File: config.mk
export PLATFORM = ihp-sg13g2
export DESIGN_NAME = reg_file_mp
export DESIGN_NICKNAME = d
export VERILOG_FILES = /design/src/rtl/reg_file_pkg.sv /design/src/rtl/reg_file_rd_port.sv /design/src/rtl/reg_file_mp.sv
export SDC_FILE = /design/constraint.sdc
export NUM_CORES = 1
export LEC_CHECK = 0
export ABC_CLOCK_PERIOD_IN_PS = 3550
export BUFFER_PORTS_ARGS = -buffer_cell sg13g2_buf_1
export CAP_MARGIN = 20
export CORE_UTILIZATION = 40
export DETAILED_ROUTE_END_ITERATION = 10
export HOLD_SLACK_MARGIN = 0.15
export SETUP_SLACK_MARGIN = 0.05
export SLEW_MARGIN = 20
export SYNTH_ARGS = -nofsm -noshare
export SYNTH_HDL_FRONTEND = slang
export SYNTH_HIERARCHICAL = 1
export SYNTH_SLANG_ARGS = --single-unit
File: constraint.sdc
create_clock -name clk -period 3.55 [get_ports clk]
set_input_delay 0.355 -clock clk [delete_from_list [all_inputs] [get_ports clk]]
set_output_delay 0.355 -clock clk [all_outputs]
set_load 0.005 [all_outputs]
File: src/rtl/reg_file_pkg.sv
// Shared definitions for the multi-read-port register file: default widths,
// clear-sequencer state type and a packed-bus field extractor.
package reg_file_pkg;

    localparam int DATA_W_DEF = 32;
    localparam int DEPTH_DEF  = 32;
    localparam int ADDR_W_DEF = 5;

    // Widest packed bus the field extractor accepts (NUM_RD * width).
    localparam int BUS_MAX_W  = 256;

    typedef enum logic {
        RF_CLEAR,
        RF_READY
    } rf_state_e;

    // Returns field idx of a packed bus; the caller truncates to its width.
    function automatic logic [BUS_MAX_W-1:0] port_field(
        input logic [BUS_MAX_W-1:0] bus,
        input int unsigned          idx,
        input int unsigned          width
    );
        return bus >> (idx * width);
    endfunction

endpackage : reg_file_pkg

File: src/rtl/reg_file_rd_port.sv
// One read port: zero-register, range check and optional write bypass
// (REG_FILE_BYPASS_EN), with registered data, finish pulse and error bit.
module reg_file_rd_port
    import reg_file_pkg::*;
#(
    parameter int DATA_W   = DATA_W_DEF,
    parameter int DEPTH    = DEPTH_DEF,
    parameter int ADDR_W   = ADDR_W_DEF,
    parameter int ZERO_REG = 1
) (
    input  logic              clk,
    input  logic              clrn,
    input  logic              en,
    input  logic              re,
    input  logic [ADDR_W-1:0] addr,
    input  logic [DATA_W-1:0] word,
`ifdef REG_FILE_BYPASS_EN
    input  logic              we_acc,
    input  logic [ADDR_W-1:0] write_addr,
    input  logic [DATA_W-1:0] write_data,
`endif
    output logic [DATA_W-1:0] read_data,
    output logic              read_finished,
    output logic              addr_err
);

    localparam logic [ADDR_W:0] DEPTH_LIM = (ADDR_W + 1)'(DEPTH);

    logic              acc;
    logic              in_range;
    logic              is_zero;
    logic [DATA_W-1:0] src_word;
    logic [DATA_W-1:0] sel_data;

    assign acc      = en & re;
    assign in_range = {1'b0, addr} < DEPTH_LIM;
    assign is_zero  = (ZERO_REG != 0) && (addr == '0);

`ifdef REG_FILE_BYPASS_EN
    // Same-cycle write to this address forwards the new value.
    assign src_word = (we_acc && (write_addr == addr)) ? write_data : word;
`else
    assign src_word = word;
`endif

    assign sel_data = (!in_range || is_zero) ? '0 : src_word;

    // NOTE: sequential state uses non-blocking assignments so every flop
    // samples pre-edge values regardless of process evaluation order.
    always_ff @(posedge clk or negedge clrn) begin
        if (!clrn) begin
            read_data     <= '0;
            read_finished <= 1'b0;
            addr_err      <= 1'b0;
        end else begin
            read_finished <= acc;
            addr_err      <= acc & ~in_range;
            if (acc) begin
                read_data <= sel_data;
            end
        end
    end

endmodule : reg_file_rd_port

File: src/rtl/reg_file_mp.sv
// Multi-read-port register file with post-reset hardware clear, optional zero
// register and optional write-to-read bypass (macro REG_FILE_BYPASS_EN).
module reg_file_mp
    import reg_file_pkg::*;
#(
    parameter int DATA_W   = DATA_W_DEF,
    parameter int DEPTH    = DEPTH_DEF,
    parameter int ADDR_W   = ADDR_W_DEF,
    parameter int NUM_RD   = 2,
    parameter int ZERO_REG = 1
) (
    input  logic                     clk,
    input  logic                     clrn,
    output logic                     ready,
    input  logic [NUM_RD-1:0]        re,
    input  logic [NUM_RD*ADDR_W-1:0] read_addr,
    output logic [NUM_RD*DATA_W-1:0] read_data,
    output logic [NUM_RD-1:0]        read_finished,
    input  logic                     we,
    input  logic [ADDR_W-1:0]        write_addr,
    input  logic [DATA_W-1:0]        write_data,
    output logic                     write_finished,
    output logic                     addr_err
);

    localparam logic [ADDR_W-1:0] LAST_IDX  = ADDR_W'(DEPTH - 1);
    localparam logic [ADDR_W:0]   DEPTH_LIM = (ADDR_W + 1)'(DEPTH);

    rf_state_e         state, state_nxt;
    logic [ADDR_W-1:0] cnt, cnt_nxt;
    logic [DATA_W-1:0] regs [DEPTH];

    logic              wr_acc;
    logic              wr_in_range;
    logic              wr_zero;
    logic              wr_commit;
    logic              wr_fin_q;
    logic              wr_err_q;
    logic [NUM_RD-1:0] rd_err;

    always_ff @(posedge clk or negedge clrn) begin
        if (!clrn) begin
            state <= RF_CLEAR;
            cnt   <= '0;
        end else begin
            state <= state_nxt;
            cnt   <= cnt_nxt;
        end
    end

    // NOTE: defaults first, so no path through this block leaves a signal
    // unassigned and no latch is inferred.
    always_comb begin
        state_nxt = state;
        cnt_nxt   = cnt;
        if (state == RF_CLEAR) begin
            cnt_nxt = cnt + ADDR_W'(1);
            if (cnt == LAST_IDX) begin
                state_nxt = RF_READY;
                cnt_nxt   = '0;
            end
        end
    end

    assign ready       = (state == RF_READY);
    assign wr_acc      = ready & we;
    assign wr_in_range = {1'b0, write_addr} < DEPTH_LIM;
    assign wr_zero     = (ZERO_REG != 0) && (write_addr == '0);
    assign wr_commit   = wr_acc & wr_in_range & ~wr_zero;

    // NOTE: the array has no reset branch; the clear sequencer zeroes it one
    // entry per cycle, which keeps it mappable to plain RAM/flop arrays.
    always_ff @(posedge clk) begin
        if (state == RF_CLEAR) begin
            regs[cnt] <= '0;
        end else if (wr_commit) begin
            regs[write_addr] <= write_data;
        end
    end

    always_ff @(posedge clk or negedge clrn) begin
        if (!clrn) begin
            wr_fin_q <= 1'b0;
            wr_err_q <= 1'b0;
        end else begin
            wr_fin_q <= wr_acc;
            wr_err_q <= wr_acc & ~wr_in_range;
        end
    end

    assign write_finished = wr_fin_q;
    assign addr_err       = wr_err_q | (|rd_err);

    for (genvar i = 0; i < NUM_RD; i++) begin : g_rd
        logic [ADDR_W-1:0] rd_addr;

        assign rd_addr = ADDR_W'(port_field(BUS_MAX_W'(read_addr), i, ADDR_W));

        reg_file_rd_port #(
            .DATA_W   (DATA_W),
            .DEPTH    (DEPTH),
            .ADDR_W   (ADDR_W),
            .ZERO_REG (ZERO_REG)
        ) u_rd_port (
            .clk           (clk),
            .clrn          (clrn),
            .en            (ready),
            .re            (re[i]),
            .addr          (rd_addr),
            .word          (regs[rd_addr]),
`ifdef REG_FILE_BYPASS_EN
            .we_acc        (wr_acc),
            .write_addr    (write_addr),
            .write_data    (write_data),
`endif
            .read_data     (read_data[i*DATA_W +: DATA_W]),
            .read_finished (read_finished[i]),
            .addr_err      (rd_err[i])
        );
    end

endmodule : reg_file_mp

==> results.cfg, run 1 <==
[pwr]
power_density_nw_per_um2 = 258
vdd_drop_max_mv = 10.0
total_leakage_power_uw = 9.93

[routing]
antenna_left = 0
drt_iter0_markers = 2993
routedWlPerCell_microns = 46.2
first_pass_iters = 5
vias = 42906
drc = 0
wl_mm = 287
vias_per_cell = 6.90

[final_layout]
nets = 6258
final_common_cell = mux2_1
fillerInstances = 14909
fin_area_sq_um = 124000
layout_common_cells = 1124 x mux2_1, 1097 x dfrbpq_1, 1024 x tiehi, 741 x buf_1, 357 x nand2b_1
fin_util = 0.460
area_delta_synth_final_pct = 14.1
drive_gt1_frac = 0.0528
instances_no_fill = 6216
antenna_cells = 0

[floorplan]
chipWidth_microns = 557
initial_utilization = 0.403
tapCellCount = 0
top_level_ports = 121
core-area_sq_um = 270000
rows = 137
dieArea_sq_um = 310000
dieHeight_microns = 557

[synth]
synth.avg_cell_area_sq_um = 23.1
synth_cell_types = 39
ys.flop_type = dfrbpq_1
syn_inst = 4713
synth_top_area_share = 0.494
yosysTopAreaCell = dfrbpq_1
ys_seq_area_frac = 0.494
synth_area_sq_um = 109000
ys_ff_latch = 1097
synth_warnings = 5
synth.area.top_cells = dfrbpq_1 49%, mux2_1 19%, mux4_1 11%, nand2b_1 3.0%, o21ai_1 3.0%

[place]
dpl_cell_area_sq_um = 115000
place_congestion = 0.513
dp.cells = 6008
dpl.hpwl_mm = 218
io_buffers = 119

[sta]
final_max_slew_viol_count = 0
max-slew-margin-rel = 0.571
tns_ps = 0
fin_worst_skew_ps = 14.4
period_needed_ps = 2630
max_freq_mhz = 381
hold_ws_ps = 264
finalSetupViolCount = 0
finalHoldViolCount = 0
rsz0062_at_grt = false
worst_slew_pin_slew_ps = 1080
drv_fanout = 1
timing.final.crit_share = 0.740

[critical_path]
arrival_ps = 2930
required_ps = 3850
r2r_cells = 7
crit_type = reg -> reg
cp_top_family = simple AND/OR/NAND/NOR gates
cp_slowest_cell = nand2_1
worst-r2r-setup-slack_ps = 920
cp_max_fo = 8
critPathLaunchType = register
path_buf_inv = 3
crit_chain = buf_1, inv_1, a22oi_1, nor2_1, nand2_1, buf_4, mux2_1
endpoint_kind = register
timing.critical_path.depth = 7
cpPeakStageDelay_ps = 910

[clocking]
numCtsBuffers = 187
cts_resized = 0
cts-htree-levels = 5
clock_latency_ps = 430
clk_pin_slew_worst_paths_ps = 20
clockRootBuffer = buf_16
cts_tree = done
cts_max_path_buffers = 4
cts.sinks = 1097

[run_status]
violations = fanout limit
status = finished with violations

[worst_hold_path]
hp-class = in -> reg
worstHoldPathCells = 3

[global_routing]
grtUsageTotal = 0.117
grt_pass1_vias = 43375
grt_max_degree = 17
grt_pass1_wl_mm = 398
antenna_found_initial = 2
gr-total-overflow = 0

[flow_run]
drv_cap = 0
## timing repair
| item | in CTS | in global routing |
|---|---|---|
| setup buffers | 0 | 0 |
| hold endpoints to repair | 18 | 1 |
| hold buffers | 8 | 1 |
## worst paths after layout
check	start	to
worst max register to register	ready$_DFF_PN0_	regs[15][16]$_DFFE_PP_
worst max-delay path	ready$_DFF_PN0_	regs[15][16]$_DFFE_PP_
worst min-delay path	write_data[8]	regs[13][8]$_DFFE_PP_
max in group asynchronous	clrn	g_rd[1].u_rd_port/read_data[0]$_DFFE_PN0P_
worst min register to register	regs[0][0]$_DFFE_PP_	regs[0][0]$_DFFE_PP_
min in group asynchronous	clrn	g_rd[0].u_rd_port/read_data[24]$_DFFE_PN0P_
## metrics by stage
step,power (uW),worst slack (ps)
3_5_place_dp,20000,658
5_1_grt,32700,731
6_report,32100,923
3_3_place_gp,20000,677
4_1_cts,32000,918
2_1_floorplan,19300,2010
## flip-flops by register name, indices dropped and copies added (netlist names)
name / count
write_finished: 1
g_rd.u_rd_port/read_finished: 2
regs: 1024
ready: 1
cnt: 5
g_rd.u_rd_port/read_data: 64
## cell families after synthesis
| kind of cell | after synthesis | share of synthesized area |
|---|---|---|
| other cells | 3 | 0.000200 |
| xor+xnor | 5 | 0.000667 |
| buf+inv | 579 | 0.0708 |
| compound gates | 709 | 0.0642 |
| flops | 1097 | 0.494 |
| simple gates | 882 | 0.0726 |
| mux | 1438 | 0.297 |
## cells in the mapped netlist (21+ instances only)
cell / number
a21oi_1: 66
a22oi_1: 276
and2_1: 87
buf_1: 136
buf_16: 33
buf_2: 263
buf_4: 49
buf_8: 87
dfrbpq_1: 1097
mux2_1: 1124
mux4_1: 314
nand2_1: 180
nand2b_1: 357
nand3_1: 91
nand4_1: 60
nor2_1: 21
nor2b_1: 24
o21ai_1: 355
## power breakdown
| part | switching, uW | internal [uW] |
|---|---|---|
| combinational | 1190 | 1050 |
| sequential | 261 | 17400 |
| clock | 4050 | 8120 |
| total | 5510 | 26600 |
## layer usage
layer | vias up | wire, microns | track usage | share of wire
Metal2 | 20841 | 136000 | 0.264 | 0.47
Metal5 | - | 91 | 0 | 0.00032
Metal4 | 11 | 16100 | 0.0100 | 0.056
Metal1 | 20497 | - | - | -
Metal3 | 1557 | 135000 | 0.198 | 0.47
## worst reg2reg max path: cells and delay by family, from the launching register on
family	cells	stage delay, ps
AOI/OAI and AO/OA	1	130
buffers and inverters	3	680
DFF	1	220
muxes	1	170
and+or+nand+nor	2	1300
## final cells by class
| cell class | count | area, sq um | area share |
|---|---|---|---|
| clock inverter | 1 | 5.44 | 0.0000438 |
| inverter | 11 | 65.3 | 0.000526 |
| multi-input combinational | 3034 | 47300 | 0.381 |
| sequential | 1097 | 53700 | 0.433 |
| tie | 1026 | 7450 | 0.0600 |
| timing repair buffer | 849 | 6610 | 0.0532 |
| clock buffer | 198 | 8980 | 0.0723 |
(Power assumes the default switching activity.)
==> inputs of run 2 (changes only) <==
--- a/config.mk
+++ b/config.mk
@@ -5,7 +5,8 @@
 export SDC_FILE = /design/constraint.sdc
 export NUM_CORES = 1
 export LEC_CHECK = 0
-export ABC_CLOCK_PERIOD_IN_PS = 3550
+export ABC_AREA = 1
+export ABC_CLOCK_PERIOD_IN_PS = 2500
 export BUFFER_PORTS_ARGS = -buffer_cell sg13g2_buf_1
 export CAP_MARGIN = 20
 export CORE_UTILIZATION = 40
==> constraint.sdc (replaced) <==
create_clock -name clk -period 2.5 [get_ports clk]
set_input_delay 0.25 -clock clk [delete_from_list [all_inputs] [get_ports clk]]
set_output_delay 0.25 -clock clk [all_outputs]
set_load 0.005 [all_outputs]
==> results.cfg, run 2 <==
[run_status]
status = finished with violations
violations = fanout limit

[global_routing]
grt_pass1_vias = 68860
use_metal4 = 0.0166
metal2_usage = 0.325
grt_pass1_wl_mm = 576
grtUsageTotal = 0.140
top_usage_layer = Metal2
antenna_found_initial = 6
metal3_usage = 0.227
gr-total-overflow = 0
grt_max_degree = 17

[sta]
drv_fanout = 1
timing.final.crit_share = 0.887
max_freq_mhz = 451
finalHoldViolCount = 0
fin_worst_skew_ps = 24.1
final_max_slew_viol_count = 0
finalSetupViolCount = 0
max-slew-margin-rel = 0.701
period_needed_ps = 2220
rsz0062_at_grt = true
worst_slew_pin_slew_ps = 749
tns_ps = 0
hold_ws_ps = 266

[final_layout]
drive_gt1_frac = 0.106
nets = 11519
reg.largest.list = regs: 1024 flops, g_rd.u_rd_port/read_data: 64 flops, cnt: 5 flops
layout_common_cells = 2455 x nand2_1, 1794 x nand3_1, 1273 x buf_1, 1096 x dfrbpq_1, 1024 x tiehi
largest_reg_flops = 1024
top_register = regs
area_delta_synth_final_pct = 14.0
fillerInstances = 19737
final_common_cell = nand2_1

[critical_path]
arrival_ps = 2530
crit_type = reg -> reg
r2r_cells = 13
critPathLaunchType = register
required_ps = 2820
endpoint_kind = register
cp_max_fo = 8

[place]
dpl.hpwl_mm = 320
io_buffers = 119
place_congestion = 0.545

[pwr]
total_leakage_power_uw = 11.6
power_density_nw_per_um2 = 319
vdd_drop_max_mv = 13.9

[clocking]
cts_tree = done
cts.sinks = 1097
cts-htree-levels = 5
clock_latency_ps = 460
clockRootBuffer = buf_16
numCtsBuffers = 187
cts_max_path_buffers = 4
clk_pin_slew_worst_paths_ps = 30

[floorplan]
dieHeight_microns = 604
rows = 150
chipWidth_microns = 604
dieArea_sq_um = 365000
tapCellCount = 0
core-area_sq_um = 322000
initial_utilization = 0.402
top_level_ports = 121

[synth]
synth_top_area_share = 0.415
ys_ff_latch = 1097
synth_area_sq_um = 129000
synth_warnings = 5
synth.avg_cell_area_sq_um = 13.7
synth_commonest_cells = 2456 x nand2_1, 1794 x nand3_1, 1097 x dfrbpq_1
syn_inst = 9462
yosysTopAreaCell = dfrbpq_1
synth_cell_types = 31
yosysMostFrequentCell = nand2_1
synth.area.top_cells = dfrbpq_1 42%, nand2_1 14%, nand3_1 13%, o21ai_1 6.1%, a21oi_1 6.1%
ys.flop_type = dfrbpq_1
ys_seq_area_frac = 0.415

[routing]
drc = 0
drt_iter0_markers = 7563
routedWlPerCell_microns = 35.6
antenna_left = 0
vias_per_cell = 6.48
wl_mm = 409
first_pass_iters = 5
vias = 74335

[flow_run]
drv_cap = 0

[worst_hold_path]
worstHoldPathCells = 4
hp-class = in -> reg
-- run 2: changes by cell type after synthesis, sizes merged, moves of 408 or more --
cell | before | now
a21oi | 71 | 867
buf | 568 | 976
inv | 11 | 597
mux2 | 1124 | 0
nand2 | 197 | 2913
nand3 | 91 | 1794
o21ai | 355 | 869
-- run 2: timing repair --
item                                    CTS  global route
pin swaps                                 4             1
setup buffers                             9             9
endpoints found under the setup margin   54           216
hold buffers                             16             7
hold endpoints to repair                 61            18
gates resized for setup                   1             5
-- run 2: cells by family (layout without fill, tap and decap cells) --
kind of cell    count (synthesis)  after routing  synth area share
simple gates                 5034           5034             0.326
other cells                     3           1027          0.000168
flops                        1097           1097             0.415
compound gates               1751           1751             0.123
buf+inv                      1573           2565             0.135
xor+xnor                        4              4          0.000449
-- run 2: area by class of cell --
type                            instances  area, sq um  share of cell area
Antenna cell                            1         5.44           0.0000369
Clock buffer                          198         8980              0.0609
Clock inverter                          1         5.44           0.0000369
Inverter                              597         3260              0.0221
Multi-Input combinational cell       6789        58200               0.394
Sequential cell                      1097        53700               0.364
Tie cell                             1026         7450              0.0505
Timing Repair Buffer                 1769        15900               0.108
-- run 2: report_power, final --
| part | internal (uW) | switching (uW) |
|---|---|---|
| Sequential | 24700 | 409 |
| Combinational | 1380 | 2980 |
| Clock | 11500 | 5970 |
| Total | 37600 | 9360 |
-- run 2: path summary, 6_finish.rpt --
check	start	endpoint	slack (ps)
worst min-delay path	write_data[4]	regs[31][4]$_DFFE_PP_	270
worst min register to register	regs[28][17]$_DFFE_PP_	regs[28][17]$_DFFE_PP_	280
min in group asynchronous	clrn	g_rd[1].u_rd_port/read_data[0]$_DFFE_PN0P_	350
worst max register to register	ready$_DFF_PN0_	regs[24][17]$_DFFE_PP_	280
worst max-delay path	ready$_DFF_PN0_	regs[24][17]$_DFFE_PP_	280
max in group asynchronous	clrn	g_rd[0].u_rd_port/read_data[30]$_DFFE_PN0P_	1590
-- run 2: critical path, cell delays in order (launching register included) --
cell	delay, ps
dfrbpq_2	250
nand2_2	90
inv_4	50
nand2_2	180
buf_1	190
nand2_2	60
nand3_1	140
nor2b_2	130
buf_8	130
buf_2	160
nand2_2	240
buf_1	310
nand2_1	80
nand2_1	70
-- run 2: metal layers --
layer / routed length (microns) / vias to the layer above
Metal4: 42300 / 138
Metal3: 182000 / 4941
Metal1: - / 34794
Metal2: 183000 / 34462
Metal5: 1680 / -
-- run 2: through the flow --
step                       util  cells  setup slack, ps  instance area (sq um)  power, uW
after floorplan               -  10485             1080                 137000      28000
after global placement    0.428  11234             -119                 138000      29400
after detailed placement  0.428  11237             -118                 138000      29500
after CTS                 0.457  11461             57.1                 147000      46800
after global routing      0.458  11477             42.5                 147000      48000
final                     0.458  11478              281                 147000      47000
